File: src/rtl/video_timing_pkg.sv
// Shared raster timing constants (640x480@60 defaults), the stage-1 decode
// record and helpers that place a sync pulse after the active area and porch.
package video_timing_pkg;

  localparam int H_ACTIVE = 640;
  localparam int H_FP     = 16;
  localparam int H_SYNC   = 96;
  localparam int H_BP     = 48;
  localparam int V_ACTIVE = 480;
  localparam int V_FP     = 10;
  localparam int V_SYNC   = 2;
  localparam int V_BP     = 33;

  // Decoded flags captured by stage 1 alongside the raw counts.
  typedef struct packed {
    logic valid;   // stage holds a real pixel (cleared by reset)
    logic h_act;   // inside horizontal active area
    logic v_act;   // inside vertical active area
    logic h_sync;  // inside horizontal sync window
    logic v_sync;  // inside vertical sync window
    logic line0;   // first pixel of a line
    logic frame0;  // first pixel of a frame
    logic oor;     // count beyond the raster totals
  } stage1_flags_t;

  // First count inside the sync window: right after active area and front porch.
  function automatic int sync_start(input int active, input int fp);
    return active + fp;
  endfunction

  // First count past the sync window.
  function automatic int sync_end(input int active, input int fp, input int sync);
    return active + fp + sync;
  endfunction

endpackage

File: src/rtl/sync_window.sv
// Half-open window decode: in_window = START <= count < END, unsigned.
// Compared one bit wider so END may equal 2**LEN without wrapping.
module sync_window #(
  parameter int START = 0,
  parameter int END   = 1,
  parameter int LEN   = 1
) (
  input  logic [LEN-1:0] count,
  output logic           in_window
);

  localparam logic [LEN:0] START_W = (LEN+1)'(START);
  localparam logic [LEN:0] END_W   = (LEN+1)'(END);

  logic [LEN:0] count_w;
  assign count_w = {1'b0, count};

  // A window starting at zero needs only the upper bound.
  generate
    if (START == 0) begin : g_from_zero
      assign in_window = (count_w < END_W);
    end else begin : g_range
      assign in_window = (count_w >= START_W) && (count_w < END_W);
    end
  endgenerate

endmodule

File: src/rtl/video_sync_gen.sv
// Two-stage raster timing generator downstream of the pixel counter.
// Stage 1 decodes the incoming counts; stage 2 registers sync/de/coordinates
// and the strobe / line-start / frame-start pulses plus a sticky range error.
//
// Flow control: i_inc is a pure advance qualifier, not a valid/ready pair.
// Both stages load only on a clk edge with i_inc=1, everything holds otherwise,
// and there is no back-pressure toward the pixel counter.
module video_sync_gen
  import video_timing_pkg::*;
#(
  parameter int H_ACTIVE  = video_timing_pkg::H_ACTIVE,
  parameter int H_FP      = video_timing_pkg::H_FP,
  parameter int H_SYNC    = video_timing_pkg::H_SYNC,
  parameter int H_BP      = video_timing_pkg::H_BP,
  parameter int V_ACTIVE  = video_timing_pkg::V_ACTIVE,
  parameter int V_FP      = video_timing_pkg::V_FP,
  parameter int V_SYNC    = video_timing_pkg::V_SYNC,
  parameter int V_BP      = video_timing_pkg::V_BP,
  parameter bit HSYNC_POL = 1'b0,
  parameter bit VSYNC_POL = 1'b0,
  parameter int HLEN      = $clog2(H_ACTIVE + H_FP + H_SYNC + H_BP),
  parameter int VLEN      = $clog2(V_ACTIVE + V_FP + V_SYNC + V_BP)
) (
  input  logic            clk,
  input  logic            rstn,
  input  logic            i_inc,
  input  logic [HLEN-1:0] i_hcount,
  input  logic [VLEN-1:0] i_vcount,
  output logic            o_hsync,
  output logic            o_vsync,
  output logic            o_de,
  output logic [HLEN-1:0] o_x,
  output logic [VLEN-1:0] o_y,
  output logic            o_strobe,
  output logic            o_line_start,
  output logic            o_frame_start,
  output logic            o_err
);

  localparam int H_TOTAL  = H_ACTIVE + H_FP + H_SYNC + H_BP;
  localparam int V_TOTAL  = V_ACTIVE + V_FP + V_SYNC + V_BP;
  localparam int HS_START = sync_start(H_ACTIVE, H_FP);
  localparam int HS_END   = sync_end(H_ACTIVE, H_FP, H_SYNC);
  localparam int VS_START = sync_start(V_ACTIVE, V_FP);
  localparam int VS_END   = sync_end(V_ACTIVE, V_FP, V_SYNC);

  // Window decodes of the incoming counts.
  logic h_act, v_act, h_sync, v_sync, h_in, v_in;

  sync_window #(.START(0), .END(H_ACTIVE), .LEN(HLEN)) u_h_act (
    .count(i_hcount), .in_window(h_act));
  sync_window #(.START(0), .END(V_ACTIVE), .LEN(VLEN)) u_v_act (
    .count(i_vcount), .in_window(v_act));
  sync_window #(.START(HS_START), .END(HS_END), .LEN(HLEN)) u_h_sync (
    .count(i_hcount), .in_window(h_sync));
  sync_window #(.START(VS_START), .END(VS_END), .LEN(VLEN)) u_v_sync (
    .count(i_vcount), .in_window(v_sync));
  sync_window #(.START(0), .END(H_TOTAL), .LEN(HLEN)) u_h_in (
    .count(i_hcount), .in_window(h_in));
  sync_window #(.START(0), .END(V_TOTAL), .LEN(VLEN)) u_v_in (
    .count(i_vcount), .in_window(v_in));

  // Stage 1 state.
  stage1_flags_t   s1_q, s1_d;
  logic [HLEN-1:0] s1_hc_q, s1_hc_d;
  logic [VLEN-1:0] s1_vc_q, s1_vc_d;

  // Stage 2 state (drives the outputs directly).
  logic            hsync_q, hsync_d;
  logic            vsync_q, vsync_d;
  logic            de_q, de_d;
  logic [HLEN-1:0] x_q, x_d;
  logic [VLEN-1:0] y_q, y_d;
  logic            strobe_q, strobe_d;
  logic            line_start_q, line_start_d;
  logic            frame_start_q, frame_start_d;
  logic            err_q, err_d;

  // Stage 1 next state: capture decodes and counts on enabled edges.
  always_comb begin
    s1_d    = s1_q;
    s1_hc_d = s1_hc_q;
    s1_vc_d = s1_vc_q;
    if (i_inc) begin
      s1_d.valid  = 1'b1;
      s1_d.h_act  = h_act;
      s1_d.v_act  = v_act;
      s1_d.h_sync = h_sync;
      s1_d.v_sync = v_sync;
      s1_d.line0  = (i_hcount == '0);
      s1_d.frame0 = (i_hcount == '0) && (i_vcount == '0);
      s1_d.oor    = !h_in || !v_in;
      s1_hc_d     = i_hcount;
      s1_vc_d     = i_vcount;
    end
  end

  // Stage 1 registers; reset drops the valid bit so stale data never pulses.
  always_ff @(posedge clk or negedge rstn) begin
    if (!rstn) begin
      s1_q    <= '0;
      s1_hc_q <= '0;
      s1_vc_q <= '0;
    end else begin
      s1_q    <= s1_d;
      s1_hc_q <= s1_hc_d;
      s1_vc_q <= s1_vc_d;
    end
  end

  // Stage 2 next state: out-of-range pixels are forced to blanking.
  always_comb begin
    hsync_d       = hsync_q;
    vsync_d       = vsync_q;
    de_d          = de_q;
    x_d           = x_q;
    y_d           = y_q;
    strobe_d      = 1'b0;
    line_start_d  = 1'b0;
    frame_start_d = 1'b0;
    err_d         = err_q;
    if (i_inc) begin
      de_d          = s1_q.h_act && s1_q.v_act && !s1_q.oor;
      x_d           = de_d ? s1_hc_q : '0;
      y_d           = de_d ? s1_vc_q : '0;
      hsync_d       = (s1_q.h_sync && !s1_q.oor) ? HSYNC_POL : ~HSYNC_POL;
      vsync_d       = (s1_q.v_sync && !s1_q.oor) ? VSYNC_POL : ~VSYNC_POL;
      strobe_d      = s1_q.valid;
      line_start_d  = s1_q.valid && s1_q.line0;
      frame_start_d = s1_q.valid && s1_q.frame0;
      if (s1_q.valid && s1_q.oor) begin
        err_d = 1'b1;
      end
    end
  end

  // Stage 2 registers; syncs reset to their inactive level.
  always_ff @(posedge clk or negedge rstn) begin
    if (!rstn) begin
      hsync_q       <= ~HSYNC_POL;
      vsync_q       <= ~VSYNC_POL;
      de_q          <= 1'b0;
      x_q           <= '0;
      y_q           <= '0;
      strobe_q      <= 1'b0;
      line_start_q  <= 1'b0;
      frame_start_q <= 1'b0;
      err_q         <= 1'b0;
    end else begin
      hsync_q       <= hsync_d;
      vsync_q       <= vsync_d;
      de_q          <= de_d;
      x_q           <= x_d;
      y_q           <= y_d;
      strobe_q      <= strobe_d;
      line_start_q  <= line_start_d;
      frame_start_q <= frame_start_d;
      err_q         <= err_d;
    end
  end

  assign o_hsync       = hsync_q;
  assign o_vsync       = vsync_q;
  assign o_de          = de_q;
  assign o_x           = x_q;
  assign o_y           = y_q;
  assign o_strobe      = strobe_q;
  assign o_line_start  = line_start_q;
  assign o_frame_start = frame_start_q;
  assign o_err         = err_q;

endmodule

File: config.mk
export PLATFORM = ihp-sg13g2
export DESIGN_NAME = video_sync_gen
export DESIGN_NICKNAME = d
export VERILOG_FILES = /design/src/rtl/video_timing_pkg.sv /design/src/rtl/sync_window.sv /design/src/rtl/video_sync_gen.sv
export SDC_FILE = /design/constraint.sdc
export NUM_CORES = 1
export LEC_CHECK = 0
export BUFFER_PORTS_ARGS = -buffer_cell sg13g2_buf_2
export CAP_MARGIN = 15
export CORE_UTILIZATION = 55
export CTS_CLUSTER_DIAMETER = 40
export DETAILED_ROUTE_END_ITERATION = 8
export GPL_TIMING_DRIVEN = 1
export PLACE_DENSITY_LB_ADDON = 0.05
export SLEW_MARGIN = 0
export SYNTH_ARGS = -nofsm -noshare
export SYNTH_HDL_FRONTEND = slang
export SYNTH_SLANG_ARGS = --single-unit
File: constraint.sdc
create_clock -name clk -period 1.62 [get_ports clk]
set_input_delay 0.081 -clock clk [delete_from_list [all_inputs] [get_ports clk]]
set_output_delay 0.081 -clock clk [all_outputs]
set_load 0.02 [all_outputs]
==> results of run 1 <==
routing by layer:
metal	GRT usage (%)	vias up	wire length [µm]
Metal5	0	-	0
Metal4	0	0	37
Metal3	9.99	14	2960
Metal2	17.2	652	3760
Metal1	-	789	-
stage by stage:
step,power (mW),setup slack (ns)
after global placement,2.18,0.576
after detailed placement,2.18,0.529
after global routing,2.71,0.435
after floorplan,2.10,0.903
after CTS,2.65,0.525
final,2.63,0.531
kinds of logic (layout without fill, tap and decap cells):
logic type / Yosys count / after routing / synth area share, %
compound gates: 32 / 32 / 8.20
buf+inv: 37 / 107 / 10.1
flops: 55 / 55 / 64.9
simple gates: 30 / 30 / 7.57
mux: 21 / 21 / 9.18
cells in the mapped netlist:
cell	instances	area, µm²
a21o_1	4	50.8
a21oi_1	2	18.1
a22oi_1	20	217
and2_1	3	27.2
and3_1	1	12.7
and4_1	1	14.5
buf_16	3	136
buf_2	1	9.07
buf_4	1	14.5
buf_8	4	94.3
dfrbpq_1	55	2690
inv_1	27	147
inv_8	1	18.1
mux2_1	21	381
nand2_1	4	29.0
nand3_1	5	45.4
nand3b_1	1	12.7
nand4_1	2	21.8
nor2b_1	2	18.1
nor3_1	2	18.1
nor4_1	4	43.5
nor4_2	2	43.5
o21ai_1	6	54.4
or2_1	3	27.2
where the power goes:
group          internal (mW)  switching (mW)
Clock                  0.206           0.262
Combinational         0.0906           0.108
Sequential              1.93          0.0338
Total                   2.22           0.404
state kept, by name, summed over array words and instances (netlist names):
name / cells
o_strobe: 1
o_y: 10
s1_vc_q: 10
o_x: 10
o_hsync: 1
o_vsync: 1
o_frame_start: 1
o_de: 1
s1_hc_q: 10
s1_q: 8
o_line_start: 1
o_err: 1
cell type report:
| class | instances | area (µm²) | share of cell area (%) |
|---|---|---|---|
| Clock inverter | 1 | 5.44 | 0.118 |
| Clock buffer | 9 | 131 | 2.83 |
| Inverter | 28 | 165 | 3.57 |
| Sequential cell | 55 | 2690 | 58.3 |
| Multi-Input combinational cell | 83 | 1040 | 22.4 |
| Timing Repair Buffer | 69 | 590 | 12.8 |
cell usage in the layout, fill, tap and decap left out, types with 2 or more instances in the layout:
cell      netlist  layout
a21o_1          4       4
a21oi_1         2       2
a22oi_1        20      20
and2_1          3       3
buf_1           0      20
buf_2           1      49
buf_4           1       9
dfrbpq_1       55      55
inv_1          27      28
mux2_1         21      21
nand2_1         4       4
nand3_1         5       5
nand4_1         2       2
nor2b_1         2       2
nor3_1          2       2
nor4_1          4       4
nor4_2          2       2
o21ai_1         6       6
or2_1           3       3
worst max-delay path by stage:
stage	start	endpoint	depth (start not counted)
floorplan	s1_q[0]	o_x[9]	6
global placement	i_inc	s1_vc_q[6]	5
detailed placement	i_inc	s1_vc_q[6]	5
CTS	s1_q[0]	o_x[4]	6
global route	s1_q[0]	o_x[4]	6
finish	s1_q[0]	o_x[4]	6
==> out/metrics.csv, run 1 <==
metric;value;unit
R2R setup slack;0.53;ns
share of cells above drive strength 1;24.9;%
Final Instance Count excl. Fillers;245;
actual slew at the worst max-slew pin;0.229;ns
CTS tree;built;
CP max stage delay;0.21;ns
Worst EP arrival;1.21;ns
placed insts;235;
Well Taps;0;
unrepaired setup endpoints after global routing;false;
final hold vios;0;
Die X;122;µm
Clock Pin Slew Worst Setup and Hold Paths;0.05;ns
Setup-failing EPs final;0;
clock skew;0.00457;ns
drt via density;5.94;
pwr dens;568;nW/µm²
Seq/Total Area, Yosys;64.9;%
leakage power;184;nW
DR iter-0 viols;74;
number of max-cap violations;0;
Wirelength per Cell;27.6;µm
die height;122;µm
largest fanout on the critical path;6;
synthesis-to-layout area growth;11.4;%
CP Capture Type;flip-flop;
vias in the first global route;1608;
worst path required time;1.74;ns
Distinct cells, synth;24;
Slew Limit Fails;0;
startpoint types;flip-flop;
max-fanout violation count;0;
Reg2Reg Depth;6;
cell-by-cell trace of the critical path;inv_1, and4_1, buf_1, buf_1, a22oi_1, inv_1;
Slew Limit Headroom;90.9;%
DR DRC count;0;
syn avg cell area;23.7;µm²
maximum number of pins on one net before global-route repair;9;
dpl hpwl;5380;µm
Core ar.;7190;µm²
post-synth net total;198;
Setup TNS;0;ns
Final ANT Viol Nets;0;
clock period minus worst slack;1.09;ns
initial core utilization;57.8;%
clock sink total;55;
Filler cells;366;
post-route cell area;4620;µm²
first-pass GRT wire length;10600;µm
placed cell area;4490;µm²
status;finished clean;
PostCTS Resize Cnt;0;
antenna cells;0;
Hold Path Class;in2async;
yosys warns;1;
FMAX;919;MHz
DIE AREA;14800;µm²
CP max stage cell;dfrbpq_1;
Worst Setup Path Type;reg2reg;
gr usage total;6.59;%
cells after synthesis;175;
number of setup buffers added after CTS;0;
H-tree depth;3;
Top delay family on crit path;buffers and inverters;
# nets final;269;
total gr overflow;0;
gpl congestion;0.539;
Worst Path Buf+Inv;4;
FF-to-FF End;o_x[4];
routed wire length;6760;µm
Final Hold Slack;0.0390;ns
number of synthesized register bits;55;
total CTS buffers;9;
Clock Latency Late Sink;0.23;ns
DR pass1 iterations;4;
Port-buffer cells;49;
Vias;1455;
Final Cycle Share;67.2;%
IO Count;50;
Cell Area, Synth;4150;µm²
Reg-to-Reg Start;s1_q[0];
initial antenna violation count;0;
Hold-fix buffers, CTS;0;
worst ir drop on vdd;0.00516;V
Max Root-Sink Buffers;2;
final core utilization;64.3;%
cell at the root of the clock tree;buf_4;
row cnt;22;
Power figures use the tool's default switching activity.
==> inputs of run 2 (changes only) <==
- CORE_UTILIZATION: 55 -> 54
- clock period: 1.62 -> 1.1 ns (I/O delays scaled with it)
==> out/metrics.csv, run 2 (same netlist as run 1, synthesis figures left out) <==
metric;value;unit
DR pass1 iterations;4;
drt via density;5.98;
placed insts;236;
DIE AREA;15000;µm²
Final Instance Count excl. Fillers;246;
synthesis-to-layout area growth;12.2;%
Max Root-Sink Buffers;2;
Clock Latency Late Sink;0.23;ns
worst ir drop on vdd;0.00490;V
clock period minus worst slack;0.957;ns
initial antenna violation count;0;
dpl hpwl;5350;µm
FMAX;1050;MHz
initial core utilization;57.1;%
PostCTS Resize Cnt;0;
routed wire length;6780;µm
Vias;1472;
CP Capture Type;flip-flop;
Clock Pin Slew Worst Setup and Hold Paths;0.05;ns
Slew Limit Fails;0;
largest fanout on the critical path;8;
Final WS setup;0.143;ns
H-tree depth;3;
cell at the root of the clock tree;buf_4;
antenna cells;0;
max-fanout violation count;0;
final hold vios;0;
Core ar.;7260;µm²
DR iter-0 viols;69;
Setup WS pre-CTS;0.127;ns
total CTS buffers;9;
leakage power;187;nW
row cnt;22;
DR DRC count;0;
number of max-cap violations;0;
status;finished clean;
Worst EP arrival;1.07;ns
CTS tree;built;
Well Taps;0;
Setup-failing EPs final;0;
pwr dens;834;nW/µm²
clock sink total;55;
Wirelength per Cell;27.6;µm
startpoint types;flip-flop;
actual slew at the worst max-slew pin;0.239;ns
Filler cells;371;
Final ANT Viol Nets;0;
gpl congestion;0.497;
gr usage total;6.39;%
IO Count;50;
Setup TNS;0;ns
Worst Setup Path Type;reg2reg;
vias in the first global route;1671;
most frequent cells in the layout;55 x dfrbpq_1, 54 x buf_2, 28 x inv_1;
die height;123;µm
clock skew;0.00414;ns
unrepaired setup endpoints after global routing;false;
total gr overflow;0;
Die X;123;µm
Slew Limit Headroom;90.5;%
most common cell after layout, fill and taps aside;dfrbpq_1;
number of setup buffers added after CTS;0;
maximum number of pins on one net before global-route repair;9;
share of cells above drive strength 1;27.2;%
Hold-fix buffers, CTS;0;
Hold Path Class;in2reg;
worst path required time;1.22;ns
Final Cycle Share;87.0;%
Port-buffer cells;49;
first-pass GRT wire length;11000;µm
# nets final;270;
[run 2: cell types whose count changed in the layout (fill, tap and decap cells not counted)]
cell	change
buf_1	-5
buf_8	+1
buf_2	+5
[run 2: area by class of cell]
type                       instances  area, µm²  area share [%]
clock inverter                     1       5.44           0.117
sequential                        55       2690            57.9
timing repair buffer              70        622            13.4
clock buffer                       9        131            2.81
inverter                          28        165            3.55
multi-input combinational         83       1040            22.3
[run 2: final timing paths]
kind                       slack (ns)            to  cells past startpoint         from
max                              0.14        o_x[5]                      5      s1_q[0]
min                              0.02    s1_hc_q[1]                      2  i_hcount[1]
max reg2reg                      0.14        o_x[5]                      5      s1_q[0]
min in group asynchronous        0.08        o_y[2]                      1         rstn
max in group asynchronous        0.66    s1_hc_q[4]                      3         rstn
min reg2reg                      0.27  o_line_start                      1      s1_q[2]
[run 2: metal layers]
metal	global-route usage, %	part of all wire (%)	wire length, µm	vias to the layer above
Metal1	-	-	-	793
Metal2	16.5	55	3740	662
Metal3	9.89	44	2990	17
Metal4	0	0.72	49	0
Metal5	0	0	0	-
[run 2: report_power, final]
part	internal [mW]	total [mW]	switching (mW)
clock	0.304	0.697	0.392
sequential	2.84	2.88	0.0483
combinational	0.139	0.302	0.163
total	3.28	3.88	0.604
[run 2: through the flow]
step	hold slack, ns	total power, mW	util [%]	instance area, µm²
2_1_floorplan	0.152	3.09	-	4150
3_3_place_gp	0.256	3.21	62.2	4520
3_5_place_dp	0.259	3.22	62.2	4520
4_1_cts	0.0161	3.91	64.1	4650
5_1_grt	0.00583	4.00	64.1	4650
6_report	0.0213	3.88	64.1	4650
[run 2: critical path, stage by stage (launching register included)]
cell	delay, ns
dfrbpq_1	0.20
inv_1	0.06
and4_1	0.27
buf_2	0.19
a22oi_1	0.08
inv_1	0.04
